--- config.mk ---
export PLATFORM = ihp-sg13g2
export DESIGN_NAME = seg_scan_ctrl
export DESIGN_NICKNAME = d
export VERILOG_FILES = /design/src/rtl/seg_scan_ctrl.sv
export SDC_FILE = /design/constraint.sdc
export NUM_CORES = 1
export LEC_CHECK = 0
export BUFFER_PORTS_ARGS = -buffer_cell sg13g2_buf_2
export CELL_PAD_IN_SITES_DETAIL_PLACEMENT = 1
export CELL_PAD_IN_SITES_GLOBAL_PLACEMENT = 1
export CORE_UTILIZATION = 49
export DETAILED_ROUTE_END_ITERATION = 8
export HOLD_SLACK_MARGIN = 0.02
export PLACE_DENSITY_LB_ADDON = 0.25
export RECOVER_POWER = 50
export SKIP_CTS_REPAIR_TIMING = 1
export SLEW_MARGIN = 5
export SYNTH_ARGS = -nofsm -noshare
export SYNTH_HDL_FRONTEND = slang
export SYNTH_SLANG_ARGS = --single-unit
export TNS_END_PERCENT = 5
--- constraint.sdc ---
create_clock -name CLK -period 3 [get_ports CLK]
set_input_delay 0.6 -clock CLK [delete_from_list [all_inputs] [get_ports CLK]]
set_output_delay 0.6 -clock CLK [all_outputs]
set_load 0.03 [all_outputs]
--- src/rtl/seg_scan_ctrl.sv ---
// seg_scan_ctrl: time-multiplexed 7-segment scan controller.
// N_DIGITS BCD digits share one 8-bit segment bus (bit7 = DP). A shadow copy of
// the BCD/DP word is taken only at frame boundaries (or while idle) via a
// LOAD/LOAD_ACK handshake, so a frame is never torn.
// Optional build macro SEG_SCAN_LEADING_ZERO_BLANK_EN: blank leading zero digits
// (digit 0 always shown). Undefined by default.
module seg_scan_ctrl #(
  parameter int N_DIGITS    = 2,
  parameter int DIV_TICKS   = 1000,
  parameter int BLANK_TICKS = 4
) (
  input  logic                  CLK,
  input  logic                  RST,
  input  logic                  EN,
  input  logic                  LOAD,
  input  logic [4*N_DIGITS-1:0] BCD_IN,
  input  logic [N_DIGITS-1:0]   DP_IN,
  output logic [7:0]            SEG,
  output logic [N_DIGITS-1:0]   DIG,
  output logic                  LOAD_ACK
);

  localparam int TW = (DIV_TICKS > 1) ? $clog2(DIV_TICKS) : 1;
  localparam int SW = (N_DIGITS > 1) ? $clog2(N_DIGITS) : 1;

  typedef enum logic {IDLE, SCAN} state_t;

  state_t                state;
  logic [TW-1:0]         tick_p0;
  logic [SW-1:0]         slot_p0;
  logic [4*N_DIGITS-1:0] shadow_bcd;
  logic [N_DIGITS-1:0]   shadow_dp;

  logic [7:0]            seg_p1;
  logic [N_DIGITS-1:0]   dig_p1;
  logic                  ack_p1;

  logic [3:0]            cur_bcd;
  logic                  cur_dp;
  logic [N_DIGITS-1:0]   dig_cur;
  logic                  cur_blank;
  logic [7:0]            seg_cur;
  logic                  tick_last;
  logic                  frame_end;
  logic                  in_blank;

  // BCD to segments (g..a); codes 10..15 render as a dash
  function automatic logic [6:0] decode7(input logic [3:0] d);
    logic [6:0] s;
    case (d)
      4'd0:    s = 7'b0111111;
      4'd1:    s = 7'b0000110;
      4'd2:    s = 7'b1011011;
      4'd3:    s = 7'b1001111;
      4'd4:    s = 7'b1100110;
      4'd5:    s = 7'b1101101;
      4'd6:    s = 7'b1111101;
      4'd7:    s = 7'b0000111;
      4'd8:    s = 7'b1111111;
      4'd9:    s = 7'b1101111;
      default: s = 7'b1000000;
    endcase
    return s;
  endfunction

  assign tick_last = (tick_p0 == TW'(DIV_TICKS - 1));
  assign frame_end = tick_last && (slot_p0 == SW'(N_DIGITS - 1));
  assign in_blank  = (tick_p0 < TW'(BLANK_TICKS));

  // Select the shadow digit and one-hot strobe for the current slot
  always_comb begin
    cur_bcd = 4'd0;
    cur_dp  = 1'b0;
    dig_cur = '0;
    for (int k = 0; k < N_DIGITS; k++) begin
      if (slot_p0 == SW'(k)) begin
        cur_bcd    = shadow_bcd[4*k +: 4];
        cur_dp     = shadow_dp[k];
        dig_cur[k] = 1'b1;
      end
    end
  end

`ifdef SEG_SCAN_LEADING_ZERO_BLANK_EN
  logic [N_DIGITS-1:0] lz_blank;
  logic                zero_above;

  // A digit above 0 is blank when it and all higher digits are 0 with no DP
  always_comb begin
    zero_above = 1'b1;
    lz_blank   = '0;
    for (int k = N_DIGITS - 1; k >= 0; k--) begin
      zero_above = zero_above && (shadow_bcd[4*k +: 4] == 4'd0) && !shadow_dp[k];
      if (k > 0) lz_blank[k] = zero_above;
    end
  end

  assign cur_blank = |(lz_blank & dig_cur);
`else
  assign cur_blank = 1'b0;
`endif

  assign seg_cur = cur_blank ? 8'h00 : {cur_dp, decode7(cur_bcd)};

  // Scan FSM, tick/slot counters, snapshot capture and registered outputs
  always_ff @(posedge CLK or posedge RST) begin
    if (RST) begin
      state      <= IDLE;
      tick_p0    <= '0;
      slot_p0    <= '0;
      shadow_bcd <= '0;
      shadow_dp  <= '0;
      seg_p1     <= 8'h00;
      dig_p1     <= '0;
      ack_p1     <= 1'b0;
    end else begin
      ack_p1 <= 1'b0;
      case (state)
        IDLE: begin
          tick_p0 <= '0;
          slot_p0 <= '0;
          seg_p1  <= 8'h00;
          dig_p1  <= '0;
          if (LOAD) begin
            shadow_bcd <= BCD_IN;
            shadow_dp  <= DP_IN;
            ack_p1     <= 1'b1;
          end
          if (EN) state <= SCAN;
        end
        SCAN: begin
          // capture happens even if EN drops on the same frame-end edge
          if (frame_end && LOAD) begin
            shadow_bcd <= BCD_IN;
            shadow_dp  <= DP_IN;
            ack_p1     <= 1'b1;
          end
          if (!EN) begin
            state   <= IDLE;
            tick_p0 <= '0;
            slot_p0 <= '0;
            seg_p1  <= 8'h00;
            dig_p1  <= '0;
          end else begin
            if (tick_last) begin
              tick_p0 <= '0;
              slot_p0 <= (slot_p0 == SW'(N_DIGITS - 1)) ? '0 : slot_p0 + SW'(1);
            end else begin
              tick_p0 <= tick_p0 + TW'(1);
            end
            // stage p0 -> p1: outputs follow tick/slot by one register
            if (in_blank) begin
              seg_p1 <= 8'h00;
              dig_p1 <= '0;
            end else begin
              seg_p1 <= seg_cur;
              dig_p1 <= dig_cur;
            end
          end
        end
        default: state <= IDLE;
      endcase
    end
  end

  assign SEG      = seg_p1;
  assign DIG      = dig_p1;
  assign LOAD_ACK = ack_p1;

endmodule
==> results by group, run 1 <==
Timing
  • RSZ-0062 raised after global routing: false
  • Pins over their fanout limit: 0
  • Min Tclk post-route: 1.582 ns
  • Clock skew: 0.005970 ns
  • Final Cycle Share: 52.73%
  • Rel. slew slack: 84.48%
  • Final Hold Viols: 0
  • Worst-Margin Slew: 0.3891 ns
  • Hold Slack: 0.3090 ns
  • Total negative slack: 0 ns
  • Max-slew violation count: 0
  • F_max: 0.6321 GHz
  • Setup Viol. Count Final: 0

Die
  • Tapcell Cnt: 0
  • Placeable Area: 5274 um^2
  • Initial Utilization: 50.98%
  • Row count: 19
  • I/O pins: 25
  • DIE AREA: 11900 um^2
  • Die X: 109.1 um
  • Chip height: 109.1 um

Synth
  • Compound-gate portion of the synthesized area: 6.883%
  • Mapped Area: 2689 um^2
  • Largest area contributor in the netlist: dfrbpq_1
  • Cell with the most instances after synthesis: dfrbpq_1
  • Largest family of logic cells by synthesized area: simple AND/OR/NAND/NOR gates
  • Yosys reg bits: 33
  • Syn_area_per_cell: 20.37 um^2
  • Post-synthesis mux area share: 10.12%
  • Commonest cells post-synth: dfrbpq_1, nor2_1, mux2_1
  • Synth Net Count: 146
  • Unique masters post-synth: 24
  • Share of the synthesized area in the top cell type: 60.12%
  • Post-Syn Instances: 132
  • Yosys warnings: 1
  • Top FF cell, synth: dfrbpq_1
  • Xor and xnor fraction of the mapped netlist area: 5.398%
  • Top post-synthesis cells by area: dfrbpq_1, mux2_1, nor2_1, xor2_1, a21oi_1
  • Sequential area share after synthesis: 60.12%
  • Synthesized-area fraction occupied by and/or/nand/nor cells: 14.64%

Power and ir drop
  • Power Dens Cells: 300.0 nW/um^2
  • Worst vdd ir: 1759 uV
  • Leakage: 134.0 nW

Finish
  • Area Growth Syn to Fin: 14.51%
  • Antenna fix cells: 0
  • Layout cell share with drive strength beyond 1: 16.57%
  • Final Cell Area: 3079 um^2
  • Final Non-Filler Cells: 175
  • Final nets: 184
  • Filler cell count: 346
  • Final Util: 58.38%

Setup path
  • CP endpoint kind: register
  • Crit path buf inv count: 1
  • Req. time, crit path: 3.10 ns
  • Crit-path leading delay family: simple AND/OR/NAND/NOR gates
  • Critical path startpoint category: register
  • R2R Setup Slk: 1.42 ns
  • Worst setup path category: register to register
  • CP peak stage delay: 0.39 ns
  • CP Cell Sequence: and4_1 > nand4_1 > o21ai_1 > buf_1 > mux2_1
  • Crit path DAT: 1.68 ns
  • CP max-delay cell: o21ai_1
  • CP max FO: 7

Clock tree
  • Total CTS buffers: 9
  • CTS tree: built
  • Htree depth: 3
  • Root Buffer Master: buf_4
  • Clock transition at path regs: 0.04 ns
  • CTS max path bufs: 2
  • Later-pin clock latency in the skew report: 0.22 ns
  • CTS Sinks: 33

Min path
  • HP Class: register to register

Placement
  • # port buffers: 24
  • Placed insts: 159
  • Area after DPL: 2919 um^2
  • GPL Wtd Cong: 0.4776
  • Post-DP HPWL: 3334 um

Global route
  • Global route total overflow: 0
  • First-pass GRT wire length: 7596 um
  • Antenna violations before repair: 0
  • Global Route Metal2 Usage: 15.64%
  • All-Layer GR Usage: 5.809%
  • Largest net degree at the start of global routing: 9
  • Metal4 usage: 0%
  • GRT busiest layer: Metal2
  • Grt Metal3 use: 8.556%
  • Vias in the first global route: 1158

Routing
  • Antenna-violating nets left: 0
  • Detailed Route WL: 4476 um
  • Mean routed wirelength per cell: 25.58 um
  • Vias: 1051
  • Detailed Route Iter0 Violations: 62
  • DRC Markers: 0
  • Drt pass-1 iters: 3
  • Vias/cell: 6.006

Flow run
  • Maxcap violations: 0

Status
  • Status: finished, final reports clean
kinds of logic after synthesis:
group / count (synthesis)
simple gates: 46
compound gates: 18
xor+xnor: 10
flops: 33
buf+inv: 10
mux: 15
layout by cell type (no fill, tap or decap), drive strengths merged:
master  instances
and4            2
nand2           8
and3            1
nand4           2
nand3           4
nor3            1
nor2           17
a21o            3
and2            3
o21ai           5
dfrbpq         33
xor2            6
inv            10
buf            43
or2             2
nor2b           1
a21oi           8
a221oi          2
nor4            2
nand2b          3
xnor2           4
mux2           15
power breakdown:
group	internal [mW]	total (mW)	switching, mW
combinational	0.0330	0.0700	0.0370
sequential	0.617	0.625	0.00870
clock	0.117	0.228	0.111
cell type report:
| cell class | count | area [um^2] | share of cell area (%) |
|---|---|---|---|
| clock buffers | 9 | 130.6 | 4.243 |
| inverters | 3 | 16.33 | 0.5303 |
| clock inverters | 7 | 38.10 | 1.237 |
| repair buffers | 34 | 281.2 | 9.134 |
| multi-input cells | 89 | 996.1 | 32.35 |
| flip-flops and latches | 33 | 1617 | 52.50 |
final timing paths:
check                           depth (start not counted)                         to                  from
min in group asynchronous                               2            state$_DFF_PP0_                   RST
worst min register to register                          1       tick_p0[0]$_DFF_PP0_  tick_p0[0]$_DFF_PP0_
max in group asynchronous                               4  shadow_bcd[4]$_DFFE_PP0P_                   RST
worst min-delay path                                    1       tick_p0[0]$_DFF_PP0_  tick_p0[0]$_DFF_PP0_
worst max register to register                          5  shadow_bcd[4]$_DFFE_PP0P_  tick_p0[7]$_DFF_PP0_
worst max-delay path                                    5  shadow_bcd[4]$_DFFE_PP0P_  tick_p0[7]$_DFF_PP0_
flip-flops by register name, indices dropped and copies added (netlist names):
register / flops
DIG: 2
LOAD_ACK: 1
SEG: 8
shadow_bcd: 8
shadow_dp: 2
slot_p0: 1
state: 1
tick_p0: 10
through the flow:
step,total power [mW],worst slack (ns)
5_1_grt,0.9577,1.281
3_5_place_dp,0.7019,1.411
6_report,0.9236,1.418
2_1_floorplan,0.6814,1.620
3_3_place_gp,0.6970,1.445
4_1_cts,0.9270,1.396
routing by layer:
metal   part of all wire, %  wire length (um)  vias up
Metal1                    -                 -      558
Metal2                   56              2490      485
Metal3                   44              1966        8
Metal4                 0.42                19        0
Metal5                    0                 0        -
(Power assumes the default switching activity.)
==> run 2, diff against run 1 <==
--- a/config.mk
+++ b/config.mk
@@ -8,7 +8,7 @@
 export BUFFER_PORTS_ARGS = -buffer_cell sg13g2_buf_2
 export CELL_PAD_IN_SITES_DETAIL_PLACEMENT = 1
 export CELL_PAD_IN_SITES_GLOBAL_PLACEMENT = 1
-export CORE_UTILIZATION = 49
+export CORE_UTILIZATION = 41
 export DETAILED_ROUTE_END_ITERATION = 8
 export HOLD_SLACK_MARGIN = 0.02
 export PLACE_DENSITY_LB_ADDON = 0.25
==> constraint.sdc (replaced) <==
create_clock -name CLK -period 1.3 [get_ports CLK]
set_input_delay 0.26 -clock CLK [delete_from_list [all_inputs] [get_ports CLK]]
set_output_delay 0.26 -clock CLK [all_outputs]
set_load 0.03 [all_outputs]
==> run 2 against run 1 <==
  * Via count grew 0.67%
  * Core utilization down 9.2 points
  * Critical path depth rose by 1
  * Flip-flop and latch count unchanged
  * Clock power grew 120%
  * Combinational power increased by 140%
  * Non-clock buffer count increased by 6
  * Sequential share of layout area shrank 1.1 points
  * Setup slack lost 1.3 ns
  * First-iteration DRC count fell by 68%
  * Routed wire length is 6.7% lower
  * Sequential power up 130%
  * Largest cell class unchanged
==> results by group, run 2 (same netlist as run 1, synthesis figures left out) <==
Timing
  • Max-slew violation count: 0 (unchanged)
  • Final Cycle Share: 93.74% (was 52.73%)
  • RSZ-0062 raised after global routing: false (unchanged)
  • Final Hold Viols: 0 (unchanged)
  • F_max: 0.8206 GHz (was 0.6321 GHz)
  • Clock skew: 0.002917 ns (was 0.005970 ns)
  • Setup Viol. Count Final: 0 (unchanged)
  • Final worst setup slack: 0.08132 ns (was 1.418 ns)
  • Min Tclk post-route: 1.219 ns (was 1.582 ns)
  • Worst-Margin Slew: 0.2067 ns (was 0.3891 ns)
  • Total negative slack: 0 ns (unchanged)
  • Pins over their fanout limit: 0 (unchanged)
  • Rel. slew slack: 91.76% (was 84.48%)

Finish
  • Antenna fix cells: 0 (unchanged)
  • Final Non-Filler Cells: 181 (was 175)
  • Largest Register: tick_p0 (unchanged)
  • Most common cell after layout, fill and taps aside: dfrbpq_1 (unchanged)
  • Final nets: 190 (was 184)
  • Final Util: 49.15% (was 58.38%)
  • Layout cell share with drive strength beyond 1: 18.78% (was 16.57%)
  • Area Growth Syn to Fin: 17.00% (was 14.51%)
  • Max FFs per register: 10 (unchanged)
  • Most frequent cells in the layout: dfrbpq_1, buf_2, nor2_1 (unchanged)

Setup path
  • Critical Path Stages: 6 (was 5)
  • CP max FO: 8 (was 7)
  • Crit path buf inv count: 2 (was 1)
  • Critical path startpoint category: register (unchanged)
  • Reg-to-Reg End: shadow_bcd[5]$_DFFE_PP0P_ (was shadow_bcd[4]$_DFFE_PP0P_)
  • R2R Setup Slk: 0.08 ns (was 1.42 ns)
  • CP endpoint kind: register (unchanged)
  • Crit path DAT: 1.32 ns (was 1.68 ns)
  • CP max-delay cell: dfrbpq_1 (was o21ai_1)
  • CP Cell Sequence: and4_1 > nand4_1 > o21ai_1 > buf_1 > buf_8 > mux2_1 (was and4_1 > nand4_1 > o21ai_1 > buf_1 > mux2_1)
  • RR Startpoint: tick_p0[7]$_DFF_PP0_ (unchanged)
  • Crit-path leading delay family: simple AND/OR/NAND/NOR gates (unchanged)
  • Req. time, crit path: 1.40 ns (was 3.10 ns)
  • Worst setup path category: register to register (unchanged)
  • CP peak stage delay: 0.22 ns (was 0.39 ns)
  • Cell depth of the worst flop-to-flop path: 6 (was 5)

Power and ir drop
  • Leakage: 202.1 nW (was 134.0 nW)
  • Worst vdd ir: 11580 uV (was 1759 uV)
  • Power Dens Cells: 671.0 nW/um^2 (was 300.0 nW/um^2)

Routing
  • Detailed Route WL: 4175 um (was 4476 um)
  • DRC Markers: 0 (unchanged)
  • Metal2 WL: 2140 um (was 2490 um)
  • Metal3 wire len: 2015 um (was 1966 um)
  • Vias/cell: 5.845 (was 6.006)
  • Detailed Route Iter0 Violations: 20 (was 62)
  • Antenna-violating nets left: 0 (unchanged)
  • Vias: 1058 (was 1051)
  • Drt pass-1 iters: 4 (was 3)
  • Mean routed wirelength per cell: 23.07 um (was 25.58 um)
  • Metal4 wire len: 19 um (unchanged)

Global route
  • Global route total overflow: 0 (unchanged)
  • First-pass GRT wire length: 6962 um (was 7596 um)
  • Largest net degree at the start of global routing: 9 (unchanged)
  • Vias in the first global route: 1193 (was 1158)
  • Antenna violations before repair: 0 (unchanged)
  • All-Layer GR Usage: 4.738% (was 5.809%)

Die
  • DIE AREA: 13450 um^2 (was 11900 um^2)
  • Chip height: 116.0 um (was 109.1 um)
  • Die X: 116.0 um (was 109.1 um)
  • Tapcell Cnt: 0 (unchanged)
  • Initial Utilization: 42.01% (was 50.98%)
  • Placeable Area: 6401 um^2 (was 5274 um^2)
  • I/O pins: 25 (unchanged)
  • Row count: 21 (was 19)

Placement
  • GPL Wtd Cong: 0.5010 (was 0.4776)
  • Setup WS pre-CTS: 0.09092 ns (was 1.411 ns)
  • # port buffers: 24 (unchanged)
  • Placed insts: 165 (was 159)
  • Post-DP HPWL: 3253 um (was 3334 um)

Clock tree
  • Root Buffer Master: buf_4 (unchanged)
  • Total CTS buffers: 9 (unchanged)
  • CTS max path bufs: 2 (unchanged)
  • CTS Sinks: 33 (unchanged)
  • Later-pin clock latency in the skew report: 0.22 ns (about the same)
  • Htree depth: 3 (unchanged)
  • CTS tree: built (unchanged)
  • Clock transition at path regs: 0.04 ns (about the same)

Min path
  • HP Class: primary input to register (was register to register)
  • Min-delay src: EN (was tick_p0[0]$_DFF_PP0_)
  • WHS Path Cells: 1 (unchanged)
  • Hold Path Sink: state$_DFF_PP0_ (was tick_p0[0]$_DFF_PP0_)

Status
  • Status: finished, final reports clean (unchanged)

Flow run
  • Maxcap violations: 0 (unchanged)
[run 2: worst max path at each step]
stage / from / to / slack [ns]
after floorplan: tick_p0[5]$_DFF_PP0_ / shadow_bcd[3]$_DFFE_PP0P_ / 0.15
after global placement: tick_p0[7]$_DFF_PP0_ / shadow_bcd[1]$_DFFE_PP0P_ / 0.11
after detailed placement: tick_p0[7]$_DFF_PP0_ / shadow_bcd[5]$_DFFE_PP0P_ / 0.09
after CTS: tick_p0[7]$_DFF_PP0_ / shadow_bcd[5]$_DFFE_PP0P_ / 0.08
after global routing: tick_p0[7]$_DFF_PP0_ / shadow_bcd[4]$_DFFE_PP0P_ / 0.03
final: tick_p0[7]$_DFF_PP0_ / shadow_bcd[5]$_DFFE_PP0P_ / 0.08
[run 2: cell type report]
class	instances	area (um^2)
clock inverter	7	38.10
fill	424	3255
clock buffer	9	130.6
sequential	33	1617
multi-input combinational	89	996.1
inverter	3	16.33
timing repair buffer	40	348.4
[run 2: power breakdown]
| part | total, mW | switching (mW) | internal [mW] |
|---|---|---|---|
| logic | 0.165 | 0.0849 | 0.0798 |
| clock network | 0.504 | 0.235 | 0.269 |
| registers | 1.44 | 0.0188 | 1.42 |
| total | 2.11 | 0.338 | 1.77 |
[run 2: routing by layer]
layer | vias up | global-route usage, % | part of all wire, %
Metal2 | 482 | 11.13 | 51
Metal1 | 572 | - | -
Metal5 | - | 0 | 0
Metal3 | 4 | 8.172 | 48
Metal4 | 0 | 0 | 0.46
[run 2: per-stage QoR]
step | cell area (um^2) | power [mW] | hold WS, ns
after detailed placement | 2981 | 1.623 | 0.2462
after floorplan | 2689 | 1.573 | 0.2784
after global routing | 3146 | 2.194 | 0.1213
final | 3146 | 2.111 | 0.1353
after global placement | 2981 | 1.614 | 0.2402
after CTS | 3150 | 2.129 | 0.1263
==> run 3, diff against run 2 <==
--- a/config.mk
+++ b/config.mk
@@ -5,7 +5,7 @@
 export SDC_FILE = /design/constraint.sdc
 export NUM_CORES = 1
 export LEC_CHECK = 0
-export BUFFER_PORTS_ARGS = -buffer_cell sg13g2_buf_2
+export BUFFER_PORTS_ARGS = -buffer_cell sg13g2_buf_4
 export CELL_PAD_IN_SITES_DETAIL_PLACEMENT = 1
 export CELL_PAD_IN_SITES_GLOBAL_PLACEMENT = 1
 export CORE_UTILIZATION = 41
==> run 3 against run 2 <==
  * Via count is 3.9% higher
  * Sequential power hardly changed
  * Critical path depth is 4 higher
  * Core utilization is 2.9 points higher
  * Critical path type unchanged
==> results by group, run 3 (same netlist as run 1, synthesis figures left out) <==
Finish
  • Final Cell Area: 3333 um^2 (was 3146 um^2)
  • Area of the multi-input gates: 996.1 um^2 (unchanged)
  • Filler cell count: 423 (was 424)
  • Most frequent cells in the layout: dfrbpq_1, buf_4, buf_1 (was dfrbpq_1, buf_2, nor2_1)
  • Final nets: 197 (was 190)
  • Sequential cell area: 1618 um^2 (was 1617 um^2)
  • Antenna fix cells: 0 (unchanged)
  • Max FFs per register: 10 (unchanged)
  • Final Non-Filler Cells: 188 (was 181)
  • Largest Register: tick_p0 (unchanged)
  • Layout cell share with drive strength beyond 1: 18.62% (was 18.78%)
  • Most common cell after layout, fill and taps aside: dfrbpq_1 (unchanged)
  • Area Growth Syn to Fin: 23.95% (was 17.00%)

Die
  • DIE AREA: 13450 um^2 (unchanged)
  • Initial Utilization: 42.01% (unchanged)
  • Chip height: 116.0 um (unchanged)
  • Tapcell Cnt: 0 (unchanged)
  • I/O pins: 25 (unchanged)
  • Row count: 21 (unchanged)
  • Die X: 116.0 um (unchanged)
  • Placeable Area: 6401 um^2 (unchanged)

Power and ir drop
  • Worst vdd ir: 3929 uV (was 11580 uV)
  • Leakage: 192.2 nW (was 202.1 nW)
  • Power Dens Cells: 638.9 nW/um^2 (was 671.0 nW/um^2)

Routing
  • Antenna-violating nets left: 0 (unchanged)
  • Drt pass-1 iters: 4 (unchanged)
  • Vias: 1099 (was 1058)
  • Metal4 wire len: 47 um (was 19 um)
  • Detailed Route WL: 4544 um (was 4175 um)
  • Metal3 wire len: 2037 um (was 2015 um)
  • Mean routed wirelength per cell: 24.17 um (was 23.07 um)
  • Metal2 WL: 2458 um (was 2140 um)
  • Detailed Route Iter0 Violations: 45 (was 20)
  • DRC Markers: 0 (unchanged)
  • Vias/cell: 5.846 (was 5.845)

Setup path
  • Crit path buf inv count: 6 (was 2)
  • Critical path startpoint category: register (unchanged)
  • Req. time, crit path: 1.39 ns (was 1.40 ns)
  • Worst setup path category: register to register (unchanged)
  • Crit path DAT: 1.33 ns (was 1.32 ns)
  • Crit-path leading delay family: buffers and inverters (was simple AND/OR/NAND/NOR gates)
  • CP endpoint kind: register (unchanged)
  • Top cell by count, worst path: buf_1
  • Cell depth of the worst flop-to-flop path: 10 (was 6)
  • CP Cell Sequence: and4_1 > buf_1 > buf_1 > buf_1 > buf_1 > buf_1 > buf_1 > nand3_1 > xor2_1 > nor2_1 (was and4_1 > nand4_1 > o21ai_1 > buf_1 > buf_8 > mux2_1)
  • CP max-delay cell: dfrbpq_1 (unchanged)
  • CP max FO: 3 (was 8)
  • CP peak stage delay: 0.21 ns (was 0.22 ns)
  • Critical Path Stages: 10 (was 6)

Placement
  • GPL Wtd Cong: 0.5023 (was 0.5010)
  • # port buffers: 24 (unchanged)
  • Area after DPL: 3110 um^2 (was 2981 um^2)
  • Post-DP HPWL: 3364 um (was 3253 um)
  • Setup WS pre-CTS: 0.07670 ns (was 0.09092 ns)
  • Placed insts: 165 (unchanged)

Global route
  • Antenna violations before repair: 0 (unchanged)
  • Vias in the first global route: 1153 (was 1193)
  • Global route total overflow: 0 (unchanged)
  • All-Layer GR Usage: 4.926% (was 4.738%)
  • Largest net degree at the start of global routing: 9 (unchanged)
  • First-pass GRT wire length: 7192 um (was 6962 um)

Timing
  • Clock skew: 0.005088 ns (was 0.002917 ns)
  • Rel. slew slack: 91.74% (was 91.76%)
  • Min Tclk post-route: 1.237 ns (was 1.219 ns)
  • Setup Viol. Count Final: 0 (unchanged)
  • Final Cycle Share: 95.14% (was 93.74%)
  • Max-slew violation count: 0 (unchanged)
  • Final Hold Viols: 0 (unchanged)
  • Pins over their fanout limit: 0 (unchanged)
  • F_max: 0.8085 GHz (was 0.8206 GHz)
  • Final worst setup slack: 0.06320 ns (was 0.08132 ns)
  • Worst-Margin Slew: 0.2070 ns (was 0.2067 ns)

Min path
  • HP Class: primary input to register (unchanged)
  • WHS Path Cells: 2 (was 1)

Flow run
  • Maxcap violations: 0 (unchanged)

Clock tree
  • CTS max path bufs: 2 (unchanged)
  • CTS tree: built (unchanged)
  • Later-pin clock latency in the skew report: 0.22 ns (about the same)
  • Clock transition at path regs: 0.04 ns (about the same)
  • CTS Sinks: 33 (unchanged)
  • Total CTS buffers: 9 (unchanged)
  • Root Buffer Master: buf_4 (unchanged)
  • Htree depth: 3 (unchanged)

Status
  • Status: finished, final reports clean (unchanged)
==> run 3: path summary, 6_finish.rpt <==
check / from / endpoint / slack, ns
max: tick_p0[8]$_DFF_PP0_ / tick_p0[9]$_DFF_PP0_ / 0.06
min: BCD_IN[1] / shadow_bcd[1]$_DFFE_PP0P_ / 0.23
max reg2reg: tick_p0[8]$_DFF_PP0_ / tick_p0[9]$_DFF_PP0_ / 0.06
min reg2reg: tick_p0[0]$_DFF_PP0_ / tick_p0[0]$_DFF_PP0_ / 0.31
max in group asynchronous: RST / shadow_bcd[0]$_DFFE_PP0P_ / 0.51
min in group asynchronous: RST / DIG[0]$_DFF_PP0_ / 0.52
==> run 3: report_power, final <==
part	total [mW]	internal (mW)	switching, mW
Sequential	1.44	1.42	0.0191
Combinational	0.174	0.0895	0.0849
Clock	0.512	0.269	0.243
Total	2.13	1.78	0.347
==> run 3: final cells by class <==
cell class              count  share of cell area (%)
multi-input cells          89                   29.89
clock inverters             7                   1.143
clock buffers               9                   3.919
inverters                   3                  0.4899
repair buffers             47                   16.00
flip-flops and latches     33                   48.56
==> run 3: metal layers <==
metal | global-route usage [%] | part of all wire [%] | up-vias
Metal2 | 12.43 | 54 | 502
Metal3 | 7.859 | 45 | 11
Metal4 | 0 | 1.0 | 0
Metal5 | 0 | 0 | -
Metal1 | - | - | 586
==> run 3: metrics by stage <==
step	hold WS (ns)	setup TNS [ns]	util [%]	total power [mW]
after CTS	0.1209	0	51.22	2.147
after global routing	0.2064	-0.01877	52.07	2.212
after global placement	0.3058	0	48.58	1.622
after detailed placement	0.3059	0	48.58	1.633
after floorplan	0.2784	0	-	1.573
final	0.2315	0	52.07	2.130
